## src/rtl/alu_sub.sv

```systemverilog
// rtl/alu_sub.sv - 32-bit registered subtractor with NZCV flags
// Optional saturating Result when ALU_SUB_SAT_EN is defined.
module alu_sub (
    input  logic [31:0] In1,
    input  logic [31:0] In2,
    output logic [31:0] Result,
    input  logic [3:0]  Flag,
    input  logic        S,
    output logic [3:0]  New_Flag,
    input  logic        clk,
    input  logic        rst
);

    logic [32:0] diff;
    logic        n_flag;
    logic        z_flag;
    logic        c_flag;
    logic        v_flag;
    logic [31:0] result_d;
    logic [31:0] result_q;
    logic [3:0]  flag_d;
    logic [3:0]  flag_q;

    // Carry out of In1 + ~In2 + 1 is the ARM "no borrow" carry.
    assign diff   = {1'b0, In1} + {1'b0, ~In2} + 33'd1;
    assign n_flag = diff[31];
    assign z_flag = (diff[31:0] == 32'd0);
    assign c_flag = diff[32];
    assign v_flag = (In1[31] != In2[31]) && (diff[31] != In1[31]);

    always_comb begin
        result_d = diff[31:0];
`ifdef ALU_SUB_SAT_EN
        if (v_flag) begin
            result_d = In1[31] ? 32'h8000_0000 : 32'h7FFF_FFFF;
        end
`endif
        flag_d = S ? {n_flag, z_flag, c_flag, v_flag} : Flag;
    end

    always_ff @(posedge clk) begin
        if (rst) begin
            result_q <= 32'h0;
            flag_q   <= 4'b0000;
        end else begin
            result_q <= result_d;
            flag_q   <= flag_d;
        end
    end

    assign Result   = result_q;
    assign New_Flag = flag_q;

endmodule

```

## config.mk

```make
export PLATFORM = ihp-sg13g2
export DESIGN_NAME = alu_sub
export DESIGN_NICKNAME = d
export VERILOG_FILES = /design/src/rtl/alu_sub.sv
export SDC_FILE = /design/constraint.sdc
export NUM_CORES = 1
export LEC_CHECK = 0
export ABC_CLOCK_PERIOD_IN_PS = 3000
export CORE_MARGIN = 25
export CORE_UTILIZATION = 25
export DETAILED_ROUTE_END_ITERATION = 12
export DONT_BUFFER_PORTS = 1
export GPL_ROUTABILITY_DRIVEN = 0
export PLACE_DENSITY = 0.37
export SETUP_SLACK_MARGIN = 0.2
export SYNTH_ARGS = -nofsm -noshare
export SYNTH_HDL_FRONTEND = slang
export SYNTH_SLANG_ARGS = --single-unit
```

## constraint.sdc

```tcl
create_clock -name clk -period 3 [get_ports clk]
set_clock_uncertainty 0.2 [all_clocks]
set_input_delay 0.6 -clock clk [delete_from_list [all_inputs] [get_ports clk]]
set_output_delay 0.6 -clock clk [all_outputs]
set_load 0.02 [all_outputs]
```

# After elaboration in Yosys (flattened, before gate mapping)
# Index checks and enable logic that the tools add are counted.
# word_totals
inputBits	71
elab_cells	10
ff_bits	36
# classes
muxes	1
reduce_logical	2
bitwise_logic	1
addsub	2
eq_ne	2
# op_table
cell	n
adder 32 x 32 -> 33 bit	1
adder 33 x 1 -> 33 bit, second input constant	1
zero test 32 bit	1
inverter 32 bit	1
2-to-1 mux 4 bit	1
inequality test 1 bit	2
logical AND 1 bit	1

# Logic depth before layout (Yosys ltp)
# Gate-level depths: netlist of run 1.
# depth
word_depth	6
ltp_mapped	15
mapped_depth_nobuf	12

# Worst setup path before layout of run 1
# OpenSTA, ideal clock, no wires.
# synth_path
path_type	in2reg
from	input In2[0]
to	register flag_q[2], in the netlist New_Flag[2]
n_path_buf	3
slack_ns	0.374
setup_time_ns	0.128
path_stages	15
arrival_time_ns	2.299
required_ns	2.672
path_cell_list	nor2b_2 -> a221oi_1 -> buf_4 -> or4_1 -> a221oi_1 -> o21ai_1 -> buf_4 -> a21oi_2 -> o21ai_1 -> buf_2 -> o21ai_1 -> nand3b_1 -> nor4_2 -> nand4_1 -> o21ai_1
# synth_between
elab_chain_cells	5
# synth_rtl
item	line	source
start, declared	5	input logic [31:0] In2,
inverter 32 bit	25	assign diff = {1'b0, In1} + {1'b0, ~In2} + 33'd1;
adder 32 x 32 -> 33 bit	25	
adder 33 x 1 -> 33 bit	25	
zero test 32 bit	27	assign z_flag = (diff[31:0] == 32'd0);
2-to-1 mux 4 bit	38	flag_d = S ? {n_flag, z_flag, c_flag, v_flag} : Flag;
end signal, assigned	47	flag_q <= flag_d;
end, declared	22	logic [3:0] flag_q;
# Every way passes these cells.
# A chain may end at the register's enable or synchronous reset.

# Worst setup path after layout of run 1
# Ends and elaborated chain as after synthesis.

==> results.cfg, run 1 <==
[placed_design]
pre_cts_slack_ns = -0.121
portBuffers = 0
dp_hpwl_um = 13500
dpl-instance-area_um2 = 6240

[drt]
drt_iter0_markers = 152
wl_um = 16100
drc = 0
dr_wl_metal3_um = 7950
drt-metal2-wl_um = 7960
ant_nets = 0
wl_metal4_um = 150
firstDrtPassIters = 4
vias = 3246
routedWlPerCell_um = 29.8
vias_per_cell = 6.03

[power]
power_density_nw_per_um2 = 217
p_switching_uw = 363
clkPwrFrac_pct = 26.0
leakage_uw = 1.06
pwr-share-comb_pct = 20.2
p_sw_share_pct = 25.3
ir_worst_vdd_uv = 2420
p_total_uw = 1430
intPower_uw = 1070
pwr-share-seq_pct = 53.8

[floorplanning]
rows = 40
nWellTaps = 0
core_um2 = 23500
initial_core_util_pct = 26.0
die_h_um = 206
boundaryPins = 107
die-area_um2 = 42600
die_w_um = 206

[setup_path]
critPathKind = input port to register
required_ns = 2.85
path_cells = nor2b_2 -> a221oi_1 -> buf_2 -> o21ai_1 -> nand4_1 -> buf_1 -> buf_1 -> buf_1 -> nand3_1 -> nand2_2 -> a21oi_1 -> xnor2_1 -> buf_2 -> nand4_1 -> nor4_2 -> nand4_1 -> o21ai_1
critPathArrivalTime_ns = 2.63
crit_path_max_incr_delay_ns = 0.29
cpMaxStageDelayCell = nand4_1
critPathBufInv = 5
end_kind = register
critPathLaunchType = input port
path_max_fanout = 5
cp_top_family = simple AND/OR/NAND/NOR gates

[timing]
timing.hold.ws_ns = 0.282
slew_headroom_pct = 86.5
timing.final.crit_share_pct = 92.6
rsz0062_at_grt = true
drv_slew = 0
hold_violations = 0
fin_tns_setup_ns = 0
tightest_slew_ns = 0.338
min_period_ns = 2.78
clock.fmax_mhz = 360
finalSetupViolations = 0
fin_ws_ns = 0.223
drv_fanout = 0

[cells_and_area]
n_antenna_cell = 0
drive_above_1_share_pct = 5.20
final_nets = 607
syn2layout_area_growth_pct = 7.98
final_cell_area_um2 = 6610

[yosys]
ys_ff_latch = 36
syn_area_um2 = 6120
ys_types = 35
ys_seq_area_share_pct = 28.8
postSynthCellCount = 486
synth_area_per_cell_um2 = 12.6
ys_warn_count = 1

[clock_tree]
root_buffer = buf_8
path_clk_slew_ns = 0.03
cts_tree = built
hold_buffers = 0
clockBufferDepth = 2
h-tree-depth = 3
numCtsBuffers = 9
cts.sinks = 36

[status]
status = finished, final reports clean

[run]
cap_viol_max_count = 0

[grt]
grt-ovfl-total = 0
grt_antenna_before_repair = 0
grt_max_degree = 29
grt_use_total_pct = 5.02
grt_pass1_vias = 3311
grt_pass1_wl_um = 23700

[hold_path]
worstHoldPathType = input port to register
[worst paths after layout]
check             startpoint           to  slack [ns]  cells after the start
hold / removal           rst   Result[17]        0.28                      1
setup / recovery      In2[0]  New_Flag[2]        0.22                     17
[metal layers]
metal / track usage [%] / share of wire (%)
Metal4: 0 / 0.93
Metal3: 8.98 / 50
Metal2: 11.3 / 50
Metal5: 0 / 0
[stage by stage]
step / util, % / std cells
2_1_floorplan: - / 521
3_3_place_gp: 26.5 / 508
3_5_place_dp: 26.5 / 508
4_1_cts: 27.8 / 530
5_1_grt: 28.1 / 538
6_report: 28.1 / 538
[registers in the layout (all words and copies together) (netlist names)]
name	cells
Result	32
New_Flag	4
[layout by cell type (no fill, tap or decap), drive strengths merged, types with 2 or more instances in the layout]
master	synthesis	routed
nand3	15	15
buf	22	35
and4	3	3
nand4	14	14
xnor2	33	33
nor2b	25	25
or2	4	4
xor2	15	15
nand3b	3	3
nor3	7	7
a21o	14	14
o21ai	39	39
a22oi	7	7
a221oi	13	13
dfrbpq	36	36
a21oi	39	39
tiehi	1	36
and2	16	16
inv	29	33
nand2	51	51
nor4	8	8
nand2b	27	27
or4	2	2
mux2	3	3
nor2	59	59
[cell type report]
type,instances,area (µm²)
Clock inverter,4,21.8
Clock buffer,9,212
Timing Repair Buffer,26,196
Fill cell,1694,16900
Multi-Input combinational cell,398,3990
Tie cell,36,261
Inverter,29,160
Sequential cell,36,1760
[power by group through the flow]
stage	registers, µW	clock network (µW)	logic (µW)
floorplan	765	0	239
global placement	783	0	279
detailed placement	783	0	279
CTS	777	390	287
global route	779	414	331
finish	772	373	289
[synth_stat cells, drive strengths merged]
cell,number,share of area [%]
a21o,14,2.9
a21oi,39,6.1
a221oi,13,3.1
a22oi,7,1.2
and2,16,2.4
and4,3,0.74
buf,22,3.3
dfrbpq,36,29
inv,29,2.6
mux2,3,0.89
nand2,51,6.1
nand2b,27,4.0
nand3,15,2.2
nand3b,3,0.62
nand4,14,2.5
nor2,59,7.1
nor2b,25,3.9
nor3,7,1.0
nor4,8,2.0
o21ai,39,5.8
or2,4,0.59
or3,1,0.21
or4,2,0.47
tiehi,1,0.12
xnor2,33,7.8
xor2,15,3.6
[kinds of logic (layout without fill, tap and decap cells)]
family	count (synthesis)	in the layout	share of synthesized area (%)
xor+xnor	48	48	11.4
simple gates	235	235	33.8
compound gates	112	112	19.1
mux	3	3	0.890
buf+inv	51	68	5.93
flops	36	36	28.8
other cells	1	36	0.119
[what timing repair did]
action | 4_1_cts | 5_1_grt
pin swaps | 13 | 15
hold endpoints to repair | 0 | 0
setup buffers | 9 | 8
gates resized for setup | 1 | 3
cloned | 0 | 0
endpoints found under the setup margin | 1 | 6
Power figures use the tool's default switching activity.
==> inputs of run 2 (changes only) <==
ABC_AREA = 1   (was default)
==> results.cfg, run 2 <==
[status]
status = finished, final reports clean

[clock_tree]
hold_buffers = 0
cts.sinks = 36
numCtsBuffers = 9
h-tree-depth = 3
path_clk_slew_ns = 0.04
clockBufferDepth = 2
root_buffer = buf_4
cts_tree = built

[setup_path]
path_common_cell = nand2_2
required_ns = 2.91
path_max_fanout = 3
critPathArrivalTime_ns = 2.77
critPathLaunchType = input port
cpMaxStageDelayCell = nand3_1
end_kind = register
critPathKind = input port to register
crit_path_max_incr_delay_ns = 0.16

[timing]
fin_ws_ns = 0.135
drv_fanout = 0
tightest_slew_ns = 0.175
hold_violations = 0
slew_headroom_pct = 93.0
min_period_ns = 2.86
finalSetupViolations = 0
drv_slew = 0
clock.fmax_mhz = 349
rsz0062_at_grt = true
timing.final.crit_share_pct = 95.5

[floorplanning]
die_h_um = 189
rows = 36
initial_core_util_pct = 25.6
die_w_um = 189
boundaryPins = 107
nWellTaps = 0
die-area_um2 = 35700
core_um2 = 18800

[cells_and_area]
n_antenna_cell = 0
final_cell_mix = 62 x nor2_1, 54 x nand2_2, 39 x buf_1
drive_above_1_share_pct = 18.2
largest_reg_flops = 32
final_nets = 525
syn2layout_area_growth_pct = 14.7
final_common_cell = nor2_1

[drt]
routedWlPerCell_um = 23.7
firstDrtPassIters = 3
vias_per_cell = 4.87
drt_iter0_markers = 41
vias = 2222
wl_um = 10800
ant_nets = 0
drc = 0

[power]
clkPwrFrac_pct = 19.0
intPower_uw = 932
ir_worst_vdd_uv = 2550
pwr-share-comb_pct = 18.9
power_density_nw_per_um2 = 222
p_sw_share_pct = 24.1
p_switching_uw = 296
p_total_uw = 1230
leakage_uw = 0.838
pwr-share-seq_pct = 62.1

[yosys]
postSynthCellCount = 372
ys_types = 24
ys_warn_count = 1
yosys-top-cells-area = dfrbpq_1 37%, nand2_2 12%, nor2_1 9.6%, xnor2_1 5.7%, nand2_1 5.6%
synthSimpleGateAreaFrac_pct = 42.6
synth_area_per_cell_um2 = 13.0
synth_common_cells = 64 x nor2_1, 53 x nand2_2, 37 x nand2_1, 36 x dfrbpq_1, 32 x inv_1
syn_area_um2 = 4820
ys_seq_area_share_pct = 36.6
synth_compound_area_share_pct = 6.43
synth_mux_area_share_pct = 0
ys_ff_latch = 36
yosysMostFrequentCell = nor2_1
ys_dominant_reg_cell = dfrbpq_1
synth_comb_area_leader = simple AND/OR/NAND/NOR gates
synth_area_leader_cell = dfrbpq_1
synth_top_area_share_pct = 36.6
synth_xor_area_share_pct = 9.63

[grt]
grt_pass1_wl_um = 16400
grt_antenna_before_repair = 0
grt_pass1_vias = 2487
grt_use_total_pct = 4.25
grt_max_degree = 24
grt-ovfl-total = 0

[placed_design]
pre_cts_slack_ns = -0.174
dp_hpwl_um = 9440
portBuffers = 0

[hold_path]
worstHoldPathType = input port to register

[run]
cap_viol_max_count = 0
[run 2: cells by family (layout without fill, tap and decap cells)]
logic type / Yosys count / count (layout)
other cells: 1 / 36
xor+xnor: 32 / 32
flops: 36 / 36
simple gates: 231 / 231
buf+inv: 38 / 87
compound gates: 34 / 34
[run 2: stage by stage]
stage          util, %  cells  setup TNS, ns  hold slack (ns)  area [µm²]
2_1_floorplan        -    407              0            0.453        5080
3_3_place_gp      28.1    435        -0.0901            0.475        5280
3_5_place_dp      28.1    435         -0.180            0.474        5280
4_1_cts           29.0    448              0            0.216        5450
5_1_grt           29.4    456         -0.319            0.195        5530
6_report          29.4    456              0            0.221        5530
[run 2: timing repair]
action / in CTS / in global routing
setup endpoints to repair: 1 / 7
setup buffers: 0 / 8
pin swaps: 0 / 7
gates resized for setup: 2 / 6
[run 2: power by group through the flow]
stage               registers, µW  clock network [µW]  logic [µW]
floorplan                     759                   0         173
global placement              776                   0         230
detailed placement            776                   0         229
CTS                           768                 251         230
global route                  769                 271         269
finish                        763                 233         233
[run 2: cell type report]
class                           count  area, µm²
Timing Repair Buffer               39        283
Clock buffer                        9        131
Sequential cell                    36       1760
Tie cell                           36        261
Inverter                           35        210
Clock inverter                      4       21.8
Multi-Input combinational cell    297       2860
Fill cell                        1346      13300
[run 2: path summary, 6_finish.rpt]
check    from           to  slack, ns  cells past startpoint
min       rst  New_Flag[2]       0.22                      1
max    In2[0]  New_Flag[2]       0.14                     31
[run 2: layer usage]
metal | GRT usage, % | vias up | routed length, µm
Metal3 | 7.66 | 10 | 5290
Metal1 | - | 1303 | -
Metal5 | 0 | - | 0
Metal2 | 9.51 | 909 | 5510
Metal4 | 0 | 0 | 16
[run 2: worst max-delay path: cells and delay by family]
kind	cells	cell delay, ns
buffers and inverters	2	0.09
AOI/OAI and AO/OA	2	0.18
and+or+nand+nor	26	1.78
xor gates and xnor gates	1	0.12
==> inputs of run 3 (changes only) <==
ABC_CLOCK_PERIOD_IN_PS = 2800   (was 3000)
clock period = 2.8 ns   (was 3 ns; I/O delays follow)
==> results.cfg, run 3 (same netlist as run 2, synthesis figures left out) <==
[grt]
grt_pass1_vias = 2437
grt_use_total_pct = 4.26
grt_pass1_wl_um = 16500
grt_antenna_before_repair = 0
grt_max_degree = 24
grt-ovfl-total = 0

[clock_tree]
root_buffer = buf_4
h-tree-depth = 3
numCtsBuffers = 9
clockBufferDepth = 2
hold_buffers = 0
path_clk_slew_ns = 0.04
cts_tree = built
cts.sinks = 36

[placed_design]
dp_hpwl_um = 9660
portBuffers = 0
pre_cts_slack_ns = -0.312
dp.cells = 442

[timing]
drv_slew = 0
min_period_ns = 2.75
drv_fanout = 0
hold_violations = 0
timing.final.crit_share_pct = 98.3
finalSetupViolations = 0
rsz0062_at_grt = true
slew_headroom_pct = 92.5
fin_ws_ns = 0.0483
tightest_slew_ns = 0.188
clock.fmax_mhz = 363

[power]
p_sw_share_pct = 24.4
ir_worst_vdd_uv = 3340
pwr-share-comb_pct = 19.2
leakage_uw = 0.839
p_total_uw = 1320
clkPwrFrac_pct = 19.0
p_switching_uw = 323
pwr-share-seq_pct = 61.8
power_density_nw_per_um2 = 238
intPower_uw = 1000

[drt]
vias = 2253
firstDrtPassIters = 4
vias_per_cell = 4.92
ant_nets = 0
wl_metal4_um = 45
drc = 0
wl_um = 11100
drt-metal2-wl_um = 5980
dr_wl_metal3_um = 5050
drt_iter0_markers = 80
routedWlPerCell_um = 24.2

[setup_path]
end_kind = register
required_ns = 2.71
path_max_fanout = 3
critPathKind = input port to register
critPathLaunchType = input port
critPathArrivalTime_ns = 2.66

[cells_and_area]
final_cell_mix = 62 x nor2_1, 55 x nand2_2, 40 x buf_1
drive_above_1_share_pct = 19.0
fin_cells = 458
syn2layout_area_growth_pct = 15.4
final_common_cell = nor2_1
final_nets = 527
n_antenna_cell = 0
nFillCells = 1336
largest_reg_flops = 32

[floorplanning]
die_w_um = 189
die-area_um2 = 35700
rows = 36
core_um2 = 18800
initial_core_util_pct = 25.6
boundaryPins = 107
nWellTaps = 0
die_h_um = 189

[hold_path]
hp-start = rst
worstHoldPathType = input port to register
whs_path_depth = 1
worst_hold_path.endpoint = Result[31]

[status]
status = finished, final reports clean

[run]
cap_viol_max_count = 0
-- run 3: cell types whose count changed in the layout (fill, tap and decap cells not counted) --
cell,before,now
buf_1,39,40
nor2b_1,8,7
nor2b_2,0,1
nand2_2,54,55
nor4_2,0,1
nor4_1,1,0
nand2_1,36,35
buf_2,0,1
-- run 3: area by class of cell --
type	count	area [µm²]	share of cell area, %
multi-input cells	297	2880	51.7
clock buffers	9	131	2.35
inverters	35	210	3.78
tie cells	36	261	4.69
repair buffers	41	299	5.38
flip-flops and latches	36	1760	31.7
clock inverters	4	21.8	0.391
-- run 3: worst max-delay path, cell delays in order --
cell and delay, ns:
inv_8 0.01, nor2_2 0.02, o21ai_1 0.11, nand2_1 0.08, nand2_2 0.05, nand2_2 0.05
nand2_2 0.04, nand3_1 0.13, nand2_1 0.08, nand3_1 0.09, nand2_2 0.06, nand2_2 0.05
nand2_2 0.05, xor2_1 0.13, nand4_1 0.14, nor3_2 0.09, nand3_1 0.10, nor3_2 0.08
nand3_1 0.11, nor3_2 0.08, nand3_1 0.10, nor3_2 0.08, nand3_1 0.11, nor3_2 0.09
nand3_1 0.09, a21oi_1 0.07
-- run 3: through the flow --
stage | TNS [ns] | utilization (%) | area (µm²) | hold slack, ns
2_1_floorplan | 0 | - | 5080 | 0.413
3_3_place_gp | -1.00 | 28.4 | 5340 | 0.434
3_5_place_dp | -1.17 | 28.4 | 5340 | 0.434
4_1_cts | -0.0340 | 29.5 | 5550 | 0.178
5_1_grt | -0.678 | 29.6 | 5570 | 0.167
6_report | 0 | 29.6 | 5570 | 0.180
-- run 3: repair_timing --
action / 4_1_cts / 5_1_grt
pin swaps: 6 / 4
gates resized for setup: 6 / 5
setup buffers: 3 / 0
endpoints found under the setup margin: 8 / 11
-- run 3: worst max-delay path by stage --
stage          startpoint          end  slack (ns)
6_report           In2[0]  New_Flag[2]        0.05
5_1_grt            In2[0]  New_Flag[2]       -0.28
3_5_place_dp       In2[1]  New_Flag[2]       -0.31
3_3_place_gp       In2[1]  New_Flag[2]       -0.25
2_1_floorplan      In2[0]  New_Flag[2]        0.04
4_1_cts            In2[0]  New_Flag[2]       -0.03
-- run 3: layer usage --
layer,part of all wire (%),track usage (%),vias to the layer above
Metal4,0.41,0,0
Metal3,46,7.04,2
Metal1,-,-,1308
Metal2,54,10.4,943
Metal5,0,0,-
-- run 3: power groups by stage --
stage	clock network [µW]	logic (µW)	registers (µW)
3_5_place_dp	0	249	832
2_1_floorplan	0	186	813
5_1_grt	285	292	825
6_report	252	254	818
4_1_cts	268	255	823
3_3_place_gp	0	249	832
